`config.mk`:
```
export PLATFORM = ihp-sg13g2
export DESIGN_NAME = fcl_dyna_responder_flat
export DESIGN_NICKNAME = d
export VERILOG_FILES = /design/src/rtl/fcl_dyna_responder_if.sv /design/src/rtl/fcl_dyna_responder.sv /design/src/flat_wrapper.sv
export SDC_FILE = /design/constraint.sdc
export NUM_CORES = 1
export LEC_CHECK = 0
export BUFFER_PORTS_ARGS = -buffer_cell sg13g2_buf_2
export CORE_MARGIN = 35
export CORE_UTILIZATION = 55
export DETAILED_ROUTE_END_ITERATION = 7
export GPL_TIMING_DRIVEN = 0
export PLACE_DENSITY = 0.74
export SETUP_SLACK_MARGIN = 0.02
export SYNTH_ARGS = -nofsm -noshare
export SYNTH_HDL_FRONTEND = slang
export SYNTH_SLANG_ARGS = --single-unit
```
`constraint.sdc`:
```
create_clock -name clk_in -period 2.5 [get_ports clk_in]
set_input_delay 0.25 -clock clk_in [delete_from_list [all_inputs] [get_ports clk_in]]
set_output_delay 0.25 -clock clk_in [all_outputs]
set_load 0.05 [all_outputs]
```
`src/rtl/fcl_dyna_responder_if.sv`:
```
// fcl_dyna_responder_if: UART byte stream between a transceiver (master) and the responder (slave)
//   rx_data_in/rx_data_valid_in : received byte with a 1-cycle qualifier
//   tx_data_out/tx_data_send_out: byte to transmit with a 1-cycle send pulse
//   tx_done_in                  : 1-cycle pulse when the transmitter has finished the byte
interface fcl_dyna_responder_if;
  logic [7:0] rx_data_in;
  logic       rx_data_valid_in;
  logic [7:0] tx_data_out;
  logic       tx_data_send_out;
  logic       tx_done_in;
  modport master (output rx_data_in, rx_data_valid_in, tx_done_in, input tx_data_out, tx_data_send_out);
  modport slave (input rx_data_in, rx_data_valid_in, tx_done_in, output tx_data_out, tx_data_send_out);
endinterface

```
`src/rtl/fcl_dyna_responder.sv`:
```
// fcl_dyna_responder: Dynamixel-style servo packet responder (ping/read/write) over a UART byte stream
//   clk_in, reset_in       : clock and synchronous active-high reset
//   bus (slave)            : rx byte stream in, tx byte stream out
//   present_pos_in         : present position, registers 0x24/0x25
//   goal_pos_out/_we_out   : goal register (0x1E/0x1F) and its 1-cycle update strobe
//   led_out                : bit 0 of register 0x19
//   chk_error_count_out    : saturating count of checksum failures addressed to this node
//   busy_out               : high whenever the parser is not waiting for a header
module fcl_dyna_responder #(
  parameter logic [7:0] SERVO_ID           = 8'h01,
  parameter int         RETURN_DELAY_COUNT = 250,
  parameter int         RX_TIMEOUT_COUNT   = 2500
) (
  input  logic                       clk_in,
  input  logic                       reset_in,
  fcl_dyna_responder_if.slave        bus,
  input  logic [9:0]                 present_pos_in,
  output logic [9:0]                 goal_pos_out,
  output logic                       goal_pos_we_out,
  output logic                       led_out,
  output logic [7:0]                 chk_error_count_out,
  output logic                       busy_out
);
  typedef enum logic [3:0] {HDR0, HDR1, ID, LEN, INST, PARAM, CHK, EXEC, DELAY, TX_SEND, TX_WAIT} state_t;
  localparam int TMAX = RETURN_DELAY_COUNT > RX_TIMEOUT_COUNT ? RETURN_DELAY_COUNT : RX_TIMEOUT_COUNT;
  localparam int TW = $clog2(TMAX + 2);
  state_t st, nxt;
  logic [7:0] rx_d, id_q, inst_q, sum_q, err_q, chk_q, rd_n, err_e, chk_e, tx_byte;
  logic [7:0] prm [6];
  logic [7:0] rp [4];
  logic [7:0] rp_e [4];
  logic [3:0] len_q, plen, tx_idx;
  logic [2:0] pidx, n_q, n_e;
  logic [TW-1:0] tmr;
  logic rx_v, chk_ok, mine, bcast, rx_to, dly_done, last, rd_ok;
  function automatic logic [7:0] reg_rd(input logic [7:0] a, input logic [9:0] g, input logic l, input logic [9:0] p);
    return a == 8'h19 ? {7'b0, l} : a == 8'h1E ? g[7:0] : a == 8'h1F ? {6'b0, g[9:8]} :
           a == 8'h24 ? p[7:0] : a == 8'h25 ? {6'b0, p[9:8]} : 8'h00;
  endfunction
  assign rx_d = bus.rx_data_in;
  assign rx_v = bus.rx_data_valid_in;
  assign plen = len_q - 4'd2;
  assign bcast = id_q == 8'hFE;
  assign mine = id_q == SERVO_ID || bcast;
  // the timer counts idle cycles while parsing, so a gap only expires when it exceeds the limit
  assign rx_to = !rx_v && tmr == TW'(RX_TIMEOUT_COUNT);
  assign dly_done = tmr + 1'b1 >= TW'(RETURN_DELAY_COUNT);
  assign last = tx_idx == 4'd5 + {1'b0, n_q};
  // reply contents are settled in EXEC; read data is captured there and frozen for the reply
  assign rd_n = len_q >= 4'd4 ? prm[1] : 8'h00;
  assign rd_ok = rd_n >= 8'd1 && rd_n <= 8'd4;
  assign err_e = !chk_ok ? 8'h10 : inst_q == 8'h01 || inst_q == 8'h03 ? 8'h00 :
                 inst_q == 8'h02 ? (rd_ok ? 8'h00 : 8'h08) : 8'h40;
  assign n_e = chk_ok && inst_q == 8'h02 && rd_ok ? rd_n[2:0] : 3'd0;
  always_comb begin
    chk_e = SERVO_ID + {5'b0, n_e} + 8'd2 + err_e;
    for (int i = 0; i < 4; i++) begin
      rp_e[i] = reg_rd(prm[0] + 8'(i), goal_pos_out, led_out, present_pos_in);
      chk_e = chk_e + (3'(i) < n_e ? rp_e[i] : 8'h00);
    end
    chk_e = ~chk_e;
  end
  always_comb begin
    nxt = st;
    case (st)
      HDR0:    nxt = rx_v && rx_d == 8'hFF ? HDR1 : HDR0;
      HDR1:    nxt = !rx_v ? HDR1 : rx_d == 8'hFF ? ID : HDR0;
      ID:      nxt = rx_to ? HDR0 : !rx_v || rx_d == 8'hFF ? ID : LEN;
      LEN:     nxt = rx_to ? HDR0 : !rx_v ? LEN : rx_d < 8'd2 || rx_d > 8'd8 ? HDR0 : INST;
      INST:    nxt = rx_to ? HDR0 : !rx_v ? INST : plen == 4'd0 ? CHK : PARAM;
      PARAM:   nxt = rx_to ? HDR0 : !rx_v ? PARAM : {1'b0, pidx} == plen - 4'd1 ? CHK : PARAM;
      // foreign IDs and corrupted broadcasts end silently; a corrupted unicast still gets an error reply
      CHK:     nxt = rx_to ? HDR0 : !rx_v ? CHK : !mine || (bcast && rx_d != ~sum_q) ? HDR0 : EXEC;
      EXEC:    nxt = bcast ? HDR0 : DELAY;
      DELAY:   nxt = dly_done ? TX_SEND : DELAY;
      TX_SEND: nxt = TX_WAIT;
      TX_WAIT: nxt = !bus.tx_done_in ? TX_WAIT : last ? HDR0 : TX_SEND;
      default: nxt = HDR0;
    endcase
  end
  always_ff @(posedge clk_in) st <= reset_in ? HDR0 : nxt;
  always_ff @(posedge clk_in) begin
    if (reset_in) begin
      goal_pos_out <= 10'h200;
      goal_pos_we_out <= 1'b0;
      led_out <= 1'b0;
      chk_error_count_out <= 8'h00;
      tmr <= '0;
      tx_idx <= 4'd0;
    end else begin
      goal_pos_we_out <= 1'b0;
      tmr <= st >= ID && st <= CHK ? (rx_v ? '0 : tmr + 1'b1) : st == DELAY ? tmr + 1'b1 : '0;
      if (st == CHK && rx_v && mine && !bcast && rx_d != ~sum_q && chk_error_count_out != 8'hFF)
        chk_error_count_out <= chk_error_count_out + 8'd1;
      if (st == EXEC) tx_idx <= 4'd0;
      if (st == TX_WAIT && bus.tx_done_in) tx_idx <= tx_idx + 4'd1;
      if (st == EXEC && chk_ok && inst_q == 8'h03)
        for (int k = 1; k < 6; k++)
          if (4'(k) < plen)
            case (prm[0] + 8'(k - 1))
              8'h19: led_out <= prm[k][0];
              8'h1E: begin goal_pos_out[7:0] <= prm[k]; goal_pos_we_out <= 1'b1; end
              8'h1F: begin goal_pos_out[9:8] <= prm[k][1:0]; goal_pos_we_out <= 1'b1; end
              default: ;
            endcase
    end
  end
  always_ff @(posedge clk_in) begin
    if (rx_v && st == ID) begin id_q <= rx_d; sum_q <= rx_d; end
    if (rx_v && st == LEN) begin len_q <= rx_d[3:0]; sum_q <= sum_q + rx_d; end
    if (rx_v && st == INST) begin inst_q <= rx_d; sum_q <= sum_q + rx_d; pidx <= 3'd0; end
    if (rx_v && st == PARAM) begin prm[pidx] <= rx_d; sum_q <= sum_q + rx_d; pidx <= pidx + 3'd1; end
    if (rx_v && st == CHK) chk_ok <= rx_d == ~sum_q;
    if (st == EXEC) begin
      err_q <= err_e;
      n_q <= n_e;
      rp <= rp_e;
      chk_q <= chk_e;
    end
  end
  assign tx_byte = tx_idx < 4'd2 ? 8'hFF : tx_idx == 4'd2 ? SERVO_ID : tx_idx == 4'd3 ? {5'b0, n_q} + 8'd2 :
                   tx_idx == 4'd4 ? err_q : last ? chk_q : rp[2'(tx_idx - 4'd5)];
  assign bus.tx_data_out = st == TX_SEND || st == TX_WAIT ? tx_byte : 8'h00;
  assign bus.tx_data_send_out = st == TX_SEND;
  assign busy_out = st != HDR0;
endmodule

```
`src/flat_wrapper.sv`:
```
// flat-port wrapper written by rule: the top's interface ports become plain ports
module fcl_dyna_responder_flat 
#(
  parameter logic [7:0] SERVO_ID           = 8'h01,
  parameter int         RETURN_DELAY_COUNT = 250,
  parameter int         RX_TIMEOUT_COUNT   = 2500
)
  (clk_in, reset_in, present_pos_in, goal_pos_out, goal_pos_we_out, led_out, chk_error_count_out, busy_out, bus_rx_data_in, bus_rx_data_valid_in, bus_tx_done_in, bus_tx_data_out, bus_tx_data_send_out);
  fcl_dyna_responder_if bus_i ();
  input  logic clk_in;
  input  logic reset_in;
  input  logic [9:0] present_pos_in;
  output logic [9:0] goal_pos_out;
  output logic goal_pos_we_out;
  output logic led_out;
  output logic [7:0] chk_error_count_out;
  output logic busy_out;
  input wire logic [$bits(bus_i.rx_data_in)-1:0] bus_rx_data_in;
  input wire logic [$bits(bus_i.rx_data_valid_in)-1:0] bus_rx_data_valid_in;
  input wire logic [$bits(bus_i.tx_done_in)-1:0] bus_tx_done_in;
  output wire logic [$bits(bus_i.tx_data_out)-1:0] bus_tx_data_out;
  output wire logic [$bits(bus_i.tx_data_send_out)-1:0] bus_tx_data_send_out;
  assign bus_i.rx_data_in = bus_rx_data_in;
  assign bus_i.rx_data_valid_in = bus_rx_data_valid_in;
  assign bus_i.tx_done_in = bus_tx_done_in;
  assign bus_tx_data_out = bus_i.tx_data_out;
  assign bus_tx_data_send_out = bus_i.tx_data_send_out;
  fcl_dyna_responder #(.SERVO_ID(SERVO_ID), .RETURN_DELAY_COUNT(RETURN_DELAY_COUNT), .RX_TIMEOUT_COUNT(RX_TIMEOUT_COUNT)) u_core (.clk_in(clk_in), .reset_in(reset_in), .bus(bus_i), .present_pos_in(present_pos_in), .goal_pos_out(goal_pos_out), .goal_pos_we_out(goal_pos_we_out), .led_out(led_out), .chk_error_count_out(chk_error_count_out), .busy_out(busy_out));
endmodule
```
# ---- Word level (Yosys, flattened, before mapping)
# Memories as Yosys holds them, arrays and structs flattened.
# Cells that the tools add are included.
dict set report classes {
  bitwise 4
  addsub 21
  eq_ne 48
  n_lt_le_gt_ge 19
  n_mux 115
  reduce_logical 40
}
# cell n
set ops {}
lappend ops {{$mux 8} 41}
lappend ops {{$eq 8x5->1 const B} 15}
lappend ops {{$mux 10} 7}
lappend ops {{$eq 8x6->1 const B} 8}
lappend ops {{$mux 4} 16}
lappend ops {{$add 8x8->8} 6}
lappend ops {{$pmux 4 s11} 1}
lappend ops {{$mux 12} 3}
lappend ops {{$mux 1} 29}
lappend ops {{$add 8x2->8 const B} 3}
lappend ops {{$mux 2} 12}
lappend ops {{$eq 4x3->1 const B} 5}
lappend ops {{$logic_and 1x1->1} 19}
lappend ops {{$add 8x1->8 const B} 2}
lappend ops {{$bmux 8 s2} 1}
lappend ops {{$eq 4x2->1 const B} 4}
lappend ops {{$eq 8x1->1 const B} 2}
lappend ops {{$eq 8x2->1 const B} 2}
lappend ops {{$eq 8x8->1 const B} 2}
lappend ops {{$not 8->8} 2}
lappend ops {{$mux 3} 5}
lappend ops {{$add 12x1->12 const B} 1}
lappend ops {{$eq 12x12->1 const B} 1}
lappend ops {{$eq 4x4->1 const B} 3}
lappend ops {{other kinds (38)} 57}
dict set report word_totals {
  in_bits 22
  regBits 123
  memories 1
  output_inout_bits 30
  ram_bits 48
  elab_cells 268
}
# name depth width read_ports rd_clocked_by_memory_dff write_ports line_no
set memory_table {}
lappend memory_table {u_core.prm 6 8 6 0 1 fcl_dyna_responder.sv:29} ;# logic [7:0] prm [6];

# ---- Longest topological paths before layout
# Gate-level depths: netlist of the first run.
# An unclocked memory read counts as a cell.
dict set report logic_depth {
  depth_word 15
  depth_mapped 18
  depth_no_buf 12
}

# ---- Worst setup path after synthesis of the first run
# No wires, ideal clock.
dict set report synth_path {
  path_kind {register -> register}
  start {memory u_core.prm[0][6]}
  end {register u_core.chk_q[5]}
  n_path_buf 4
  synth_period_minus_slack_ns 2.168
  arrival_time_ns 2.043
  slack_ns 0.332
  required_time_ns 2.375
  stages_incl_launch_ff 17
  setup_time_ns 0.125
  cell_sequence {dfrbpq_1 > buf_8 > nor3_2 > and4_1 > buf_1 > buf_2 > a22oi_1 > and2_2 > mux2_2 > mux2_1 > a221oi_1 > a21oi_2 > or4_1 > buf_4 > a21oi_2 > a21o_1 > nand3_1}
}
# element line_no
set synth_rtl {}
lappend synth_rtl {{start, declared} fcl_dyna_responder.sv:29}
lappend synth_rtl {{end signal, assigned} fcl_dyna_responder.sv:118} ;# chk_q <= chk_e;
lappend synth_rtl {{end, declared} fcl_dyna_responder.sv:28} ;# logic [7:0] rx_d, id_q, inst_q, sum_q, err_q, chk_q, rd_n, err_e, chk_e, tx_byte;

==> metrics.md, run 1 <==
| Metric | Value |
|---|---|
| Status | `finished with violations` |
| Failing checks | `max-fanout violations, negative setup slack` |
| Gpl congestion | `0.502` |
| Avg WL per Cell | `27.5 µm` |
| Total power | `6.40 mW` |
| Post-synthesis sequential area ratio | `41.6%` |
| Initial core utilization | `56.1%` |
| Psw | `0.968 mW` |
| PD cells | `262 mW/mm²` |
| Leakage | `805 nW` |
| Root Buffer Master | `buf_8` |
| Metal4 WL | `3.45 mm` |
| Antenna diodes | `0` |
| Critical Path AT | `2880 ps` |
| Combinational fraction of design power | `1.6%` |
| Clock latency at the later pin of the worst-skew pair | `380 ps` |
| Non-filler cells, final | `1719` |
| Hold crit path type | `input pin to flop` |
| Post-route minimum period | `2630 ps` |
| Synth Flop Type | `dfrbpq_1` |
| Sequential share of power | `54.8%` |
| CTS clock-pin slew for the worst setup and hold paths | `30 ps` |
| Pre-CTS WS | `-422 ps` |
| Initial antenna violation count | `0` |
| Largest net degree at the start of global routing | `17` |
| IO buf count | `45` |
| Register-to-Register Setup Slack | `-130 ps` |
| Largest delay contributor family on the critical path | `buffers and inverters` |
| Via count | `10940` |
| Num CTS Buffers | `49` |
| Metal3 WL | `19.8 mm` |
| Final antenna-violating net count | `0` |
| Crit path kind | `flop to flop` |
| Pins over their fanout limit | `1` |
| Ratio of cells with drive above 1 in the final layout | `11.8%` |
| Bufs on Longest Clock Path | `3` |
| WL final | `47.3 mm` |
| Most frequent CP cell | `buf_2` |
| P_int | `5.43 mW` |
| Max Slew Vio Count | `0` |
| WP depth | `22` |
| Critical path required time | `2750 ps` |
| Final period utilization | `105%` |
| Max_slew headroom | `84.1%` |
| Max-Cap Viols | `0` |
| Worst-margin pin slew | `398 ps` |
| Hold_buf cts | `0` |
| CP max stage cell | `nor4_2` |
| DIE WIDTH | `259 µm` |
| Fin nets | `1737` |
| Row cnt | `49` |
| Core area | `0.0349 mm²` |
| Worst Reg-to-Reg Cells | `22` |
| Max frequency | `0.381 GHz` |
| Syn Inst Count | `1274` |
| Die Ht | `259 µm` |
| Layout Skew | `10.4 ps` |
| Final core utilization | `70.2%` |
| Iteration-0 DRC Markers | `795` |
| Overall Global Routing Usage | `9.23%` |
| Crit Path Max Fanout | `5` |
| Fin worst setup slack | `-126 ps` |
| Tap cells | `0` |
| Final setup viols | `5` |
| Library cells used by synthesis | `40` |
| Sw Ratio | `15.1%` |
| Hold Crit Depth | `3` |
| Crit path launch type | `flop` |
| Clock sinks | `166` |
| Vias in the first global route | `10577` |
| Critical Path Sink Type | `flop` |
| Unrepaired setup endpoints after global routing | `true` |
| WP buf/inv | `10` |
| Global-route wire length before repair | `71.9 mm` |
| Ys Warns | `1` |
| Clock Power Share | `43.7%` |
| CTS tree | `built` |
| Drt pass-1 iters | `6` |
| Final HPWL DP | `35.3 mm` |
| Max stage delay on crit path | `230 ps` |
| Crit path cell chain | `buf_8 -> buf_16 -> or2_1 -> buf_8 -> nor3_2 -> buf_2 -> buf_8 -> buf_2 -> a221oi_1 -> o21ai_1 -> a22oi_1 -> buf_2 -> buf_1 -> and3_1 -> a221oi_1 -> a21oi_2 -> buf_2 -> nor4_2 -> buf_1 -> o21ai_1 -> o21ai_1 -> a22oi_1` |
| Cell area after synthesis | `0.0196 mm²` |
| Metal2 Wirelength | `24.0 mm` |
| H-tree lvl count | `5` |
| Grt ovf | `0` |
| Via density | `6.36` |
| Peak supply drop | `0.00386 V` |
| Dpl cells | `1556` |
| Avg Synthesized Cell Area | `15.3 µm²` |
| # DRC | `0` |
| Synthesized flop and latch total | `166` |
| Final hold violation count | `0` |
| Die Footprint | `0.0668 mm²` |
| # IOs | `52` |
| Area Overhead vs Synth | `25.1%` |
-- power by group through the flow --
stage	Sequential, mW	Combinational (mW)	Clock, mW
2_1_floorplan	3.54	0.0572	0
3_3_place_gp	3.54	0.0869	0
3_5_place_dp	3.54	0.0934	0
4_1_cts	3.51	0.0937	2.82
5_1_grt	3.50	0.112	2.94
6_report	3.51	0.0997	2.80
-- Yosys cell counts, drive strengths merged (6+ instances only) --
cell type,n,area [µm²]
nor2,119,867
or2,16,145
nand2,139,1010
dfrbpq,166,8130
nor2b,32,290
mux4,8,305
a21o,19,241
or4,6,87.1
a21oi,66,615
and2,29,265
nand4,26,283
xor2,10,145
and3,8,102
nor3,35,354
nor4,22,294
inv,41,225
buf,116,1100
mux2,86,1560
nand3,45,408
nand2b,26,236
nand3b,13,165
xnor2,36,523
and4,13,189
o21ai,119,1080
a221oi,23,334
a22oi,52,564
-- flip-flops by register name, indices dropped and copies added (netlist names), 8 cells and up --
name	cells
u_core.prm	48
u_core.tmr	12
u_core.goal_pos_out	10
u_core.inst_q	8
u_core.sum_q	8
u_core.chk_error_count_out	8
u_core.id_q	8
u_core.chk_q	8
u_core.rp	32
-- what timing repair did --
item	in CTS	in global routing
endpoints found under the setup margin	16	18
gates cloned	0	0
resized for setup	56	30
pin swaps	32	32
setup buffers	89	29
-- final cells by class --
cell class | instances | area, µm²
Buffer | 111 | 1130
Clock buffer | 49 | 1500
Sequential cell | 166 | 8130
Clock inverter | 6 | 32.7
Timing Repair Buffer | 230 | 2030
Fill cell | 1660 | 10400
Multi-Input combinational cell | 950 | 10200
Inverter | 41 | 229
Tie cell | 166 | 1200
-- kinds of logic after synthesis --
group / after synthesis / share of synthesized area [%]
compound gates: 279 / 14.5
xor+xnor: 46 / 3.42
buf+inv: 157 / 6.76
flops: 166 / 41.6
mux: 94 / 9.56
other cells: 1 / 0.0371
simple gates: 531 / 24.1
-- metal layers --
layer   GRT usage (%)  share of wire, %  up-vias
Metal1              -                 -     5335
Metal3           13.8                42      574
Metal2           23.7                51     5029
Metal5              0            0.0021        -
Metal4          0.543               7.3        2
-- metrics by stage --
step | cell area [µm²] | TNS [ps] | hold WS (ps)
2_1_floorplan | 20700 | 0 | 262
3_3_place_gp | 21200 | -682 | 272
3_5_place_dp | 21700 | -2980 | 276
4_1_cts | 24100 | -2.43 | 117
5_1_grt | 24500 | -982 | 140
6_report | 24500 | -417 | 148
-- cell usage in the layout, fill, tap and decap left out, types with 11 or more instances in the layout --
cell,netlist,layout
buf_1,85,229
tiehi,1,166
dfrbpq_1,166,165
nand2_1,139,138
o21ai_1,119,119
nor2_1,118,117
mux2_1,84,83
buf_2,12,74
a21oi_1,63,58
buf_8,7,56
a22oi_1,52,52
nand3_1,45,45
inv_1,40,44
xnor2_1,36,36
nor2b_1,32,32
nor3_1,30,29
and2_1,28,26
nand2b_1,26,26
nand4_1,26,26
a221oi_1,23,23
a21o_1,19,19
buf_16,1,18
or2_1,16,16
nand3b_1,13,13
buf_4,11,13
and4_1,13,12
nor4_2,5,11
nor4_1,17,11
-- worst paths after layout --
kind,startpoint,end
worst min-delay path,bus_rx_data_in[3],u_core.sum_q[3]$_DFFE_PP_
worst min register to register,u_core.rp[14]$_DFFE_PP_,u_core.rp[14]$_DFFE_PP_
worst max register to register,u_core.prm[0][3]$_DFFE_PP_,u_core.chk_q[6]$_DFFE_PP_
worst max-delay path,u_core.prm[0][3]$_DFFE_PP_,u_core.chk_q[6]$_DFFE_PP_
-- worst min-delay path: cells and delay by family --
family	cells	cell delay, ps
compound gates	1	80
buf+inv	1	70
simple gates	1	80
Power figures use the tool's default switching activity.
==> run 2: changes to the inputs <==
--- a/config.mk
+++ b/config.mk
@@ -8,6 +8,7 @@
 export BUFFER_PORTS_ARGS = -buffer_cell sg13g2_buf_2
 export CORE_MARGIN = 35
 export CORE_UTILIZATION = 55
+export CTS_BUF_LIST = sg13g2_buf_16
 export DETAILED_ROUTE_END_ITERATION = 7
 export GPL_TIMING_DRIVEN = 0
 export PLACE_DENSITY = 0.74
==> constraint.sdc (replaced) <==
create_clock -name clk_in -period 2.87 [get_ports clk_in]
set_input_delay 0.287 -clock clk_in [delete_from_list [all_inputs] [get_ports clk_in]]
set_output_delay 0.287 -clock clk_in [all_outputs]
set_load 0.05 [all_outputs]
==> run 2 against run 1 <==
  * Combinational power decreased by 13%
  * Utilization decreased by 0.65 points
  * Wire length down 3.6%
  * The run ends with max-fanout violations unresolved
  * Highest routed layer unchanged
  * Sequential share of layout area rose by 0.30 points
  * Critical path depth down 4
  * Via count is 4.6% lower
  * Fmax down 3.7%
  * Die area stayed put
  * Cell area shrank 0.93%
  * Sequential power is 13% lower
  * Clock power increased by 21%
  * Non-clock buffer count shrank 82
==> metrics.md, run 2 (synthesis gave the netlist of run 1 again) <==
| Metric | Value |
|---|---|
| Crit path launch type | `flop` |
| Unrepaired setup endpoints after global routing | `false` |
| Avg WL per Cell | `27.8 µm (+1.3%)` |
| Leakage | `826 nW (+2.6%)` |
| Max frequency | `0.367 GHz (-3.7%)` |
| Area Overhead vs Synth | `24.0%` |
| Tap cells | `0 (unchanged)` |
| Crit Path Max Fanout | `8 (+3)` |
| Top flop regs | `u_core.prm: 48 flops, u_core.rp: 32 flops, u_core.tmr: 12 flops` |
| Antenna diodes | `0 (unchanged)` |
| Num CTS Buffers | `49 (unchanged)` |
| Final HPWL DP | `35.3 mm (unchanged)` |
| WP depth | `18 (-18%)` |
| Metal3 WL | `19.6 mm (-1.2%)` |
| Max reg flops | `48 (unchanged)` |
| Via density | `6.38 (+0.23%)` |
| Critical path required time | `3030 ps (+280 ps)` |
| CP max stage cell | `or4_1` |
| Hold crit path type | `input pin to flop` |
| Clock latency at the later pin of the worst-skew pair | `290 ps (-90 ps)` |
| Final antenna-violating net count | `0 (unchanged)` |
| Fin nets | `1655 (-4.7%)` |
| Pins over their fanout limit | `1 (unchanged)` |
| Layout Skew | `9.32 ps (-1.05 ps)` |
| # IOs | `52 (unchanged)` |
| Bufs on Longest Clock Path | `3 (unchanged)` |
| Crit path kind | `flop to flop` |
| WP buf/inv | `6 (-4)` |
| Via count | `10442 (-4.6%)` |
| Failing checks | `max-fanout violations` |
| Hold Crit Depth | `3 (unchanged)` |
| DIE WIDTH | `259 µm (unchanged)` |
| Most frequent CP cell | `buf_2` |
| Largest delay contributor family on the critical path | `compound AO/OA/AOI/OAI gates` |
| Row cnt | `49 (unchanged)` |
| Metal2 Wirelength | `23.0 mm (-4.0%)` |
| Drt pass-1 iters | `4 (-2)` |
| Largest net degree at the start of global routing | `17 (unchanged)` |
| CTS tree | `built` |
| Pre-CTS WS | `-52.4 ps (+370 ps)` |
| CTS clock-pin slew for the worst setup and hold paths | `20 ps (about the same)` |
| WL final | `45.6 mm (-3.6%)` |
| Max-Cap Viols | `0 (unchanged)` |
| H-tree lvl count | `5 (unchanged)` |
| Crit path cell chain | `buf_8 -> buf_2 -> nand2b_1 -> buf_4 -> nor3_1 -> buf_2 -> buf_2 -> a22oi_1 -> a21o_1 -> mux2_2 -> mux2_1 -> a221oi_1 -> a21oi_2 -> or4_1 -> buf_4 -> a21oi_2 -> a21o_1 -> nand3_1` |
| Max Slew Vio Count | `0 (unchanged)` |
| Ratio of cells with drive above 1 in the final layout | `10.3% (-1.4 points)` |
| Final TNS setup | `0 ps (+417 ps)` |
| Critical Path Sink Type | `flop` |
| Commonest non-fill, non-tap cell in the layout | `buf_1` |
| Root Buffer Master | `buf_16` |
| Total power | `6.55 mW (+2.3%)` |
| Status | `finished with violations` |
| Worst-margin pin slew | `452 ps (+53.7 ps)` |
| Peak supply drop | `0.0199 V (+420%)` |
| Vias in the first global route | `10204 (-3.5%)` |
| Fin worst setup slack | `145 ps (+270 ps)` |
| Clock sinks | `166 (unchanged)` |
| Overall Global Routing Usage | `8.93% (-0.30 points)` |
| # DRC | `0 (unchanged)` |
| Hold_buf cts | `0 (unchanged)` |
| Core area | `0.0349 mm² (unchanged)` |
| Grt ovf | `0 (unchanged)` |
| Max_slew headroom | `82.0% (-2.1 points)` |
| Final setup viols | `0 (-5)` |
| IO buf count | `45 (unchanged)` |
| Die Footprint | `0.0668 mm² (unchanged)` |
| Initial core utilization | `56.1% (unchanged)` |
| Global-route wire length before repair | `69.6 mm (-3.3%)` |
| Most flops, register | `u_core.prm` |
| Gpl congestion | `0.502 (unchanged)` |
| Final core utilization | `69.5% (-0.65 points)` |
| Die Ht | `259 µm (unchanged)` |
| PD cells | `270 mW/mm² (+3.3%)` |
| Final period utilization | `95.0% (-10 points)` |
| Iteration-0 DRC Markers | `747 (-6.0%)` |
| Final hold violation count | `0 (unchanged)` |
| Worst Reg-to-Reg Cells | `18 (-18%)` |
| Most frequent cells in the layout | `buf_1, dfrbpq_1, tiehi` |
| Initial antenna violation count | `0 (unchanged)` |
| Critical Path AT | `2880 ps (about the same)` |
| Metal4 WL | `2.96 mm (-14%)` |
| Post-route minimum period | `2730 ps (+99.5 ps)` |
| Max stage delay on crit path | `260 ps (+30 ps)` |
-- run 2: cell types whose count changed in the layout (fill, tap and decap cells not counted), sizes merged --
cell,previous run,this run
buf,390,308
-- run 2: where the power goes --
group	total, mW	internal [mW]	switching, mW
Clock	3.40	2.48	0.926
Sequential	3.06	3.06	0.000115
Combinational	0.0868	0.0190	0.0676
-- run 2: final cells by class --
class                   instances  area, µm²
fillers                      1655      10600
multi-input cells             950      10200
flip-flops and latches        166       8130
clock buffers                  49       2220
tie cells                     166       1200
repair buffers                145       1180
plain buffers                 114       1080
inverters                      41        225
clock inverters                 6       32.7
-- run 2: worst register-to-register path, delay by kind of cell (launching register included) --
kind                   cells  stage delay [ps]
AND/OR/NAND/NOR            4              550
multiplexers               2              360
AO/OA/AOI/OAI              6              840
flip-flops                 1              180
buffers and inverters      6              670
-- run 2: path summary, 6_finish.rpt --
kind	start	endpoint	slack, ps
setup / recovery	u_core.prm[0][4]$_DFFE_PP_	u_core.chk_q[7]$_DFFE_PP_	140
hold / removal	bus_rx_data_in[3]	u_core.sum_q[3]$_DFFE_PP_	270
setup reg to reg	u_core.prm[0][4]$_DFFE_PP_	u_core.chk_q[7]$_DFFE_PP_	140
hold reg to reg	u_core.rp[29]$_DFFE_PP_	u_core.rp[29]$_DFFE_PP_	280
-- run 2: stage by stage --
stage	instances	instance area (µm²)	hold WS, ps
after CTS	1612	24000	234
after detailed placement	1556	21700	276
after global placement	1484	21200	272
after global routing	1637	24200	261
final	1637	24200	268
after floorplan	1439	20700	262
-- run 2: routing by layer --
| layer | vias to the layer above | share of wire, % | track usage, % |
|---|---|---|---|
| Metal1 | 5166 | - | - |
| Metal2 | 4805 | 51 | 22.7 |
| Metal3 | 469 | 43 | 13.7 |
| Metal4 | 2 | 6.5 | 0.259 |
| Metal5 | - | 0.020 | 0 |
-- run 2: repair_timing --
item | in CTS | in global routing
setup buffers | 1 | 27
gates resized for setup | 5 | 18
pin swaps | 2 | 17
endpoints found under the setup margin | 4 | 11
cloned | 0 | 0
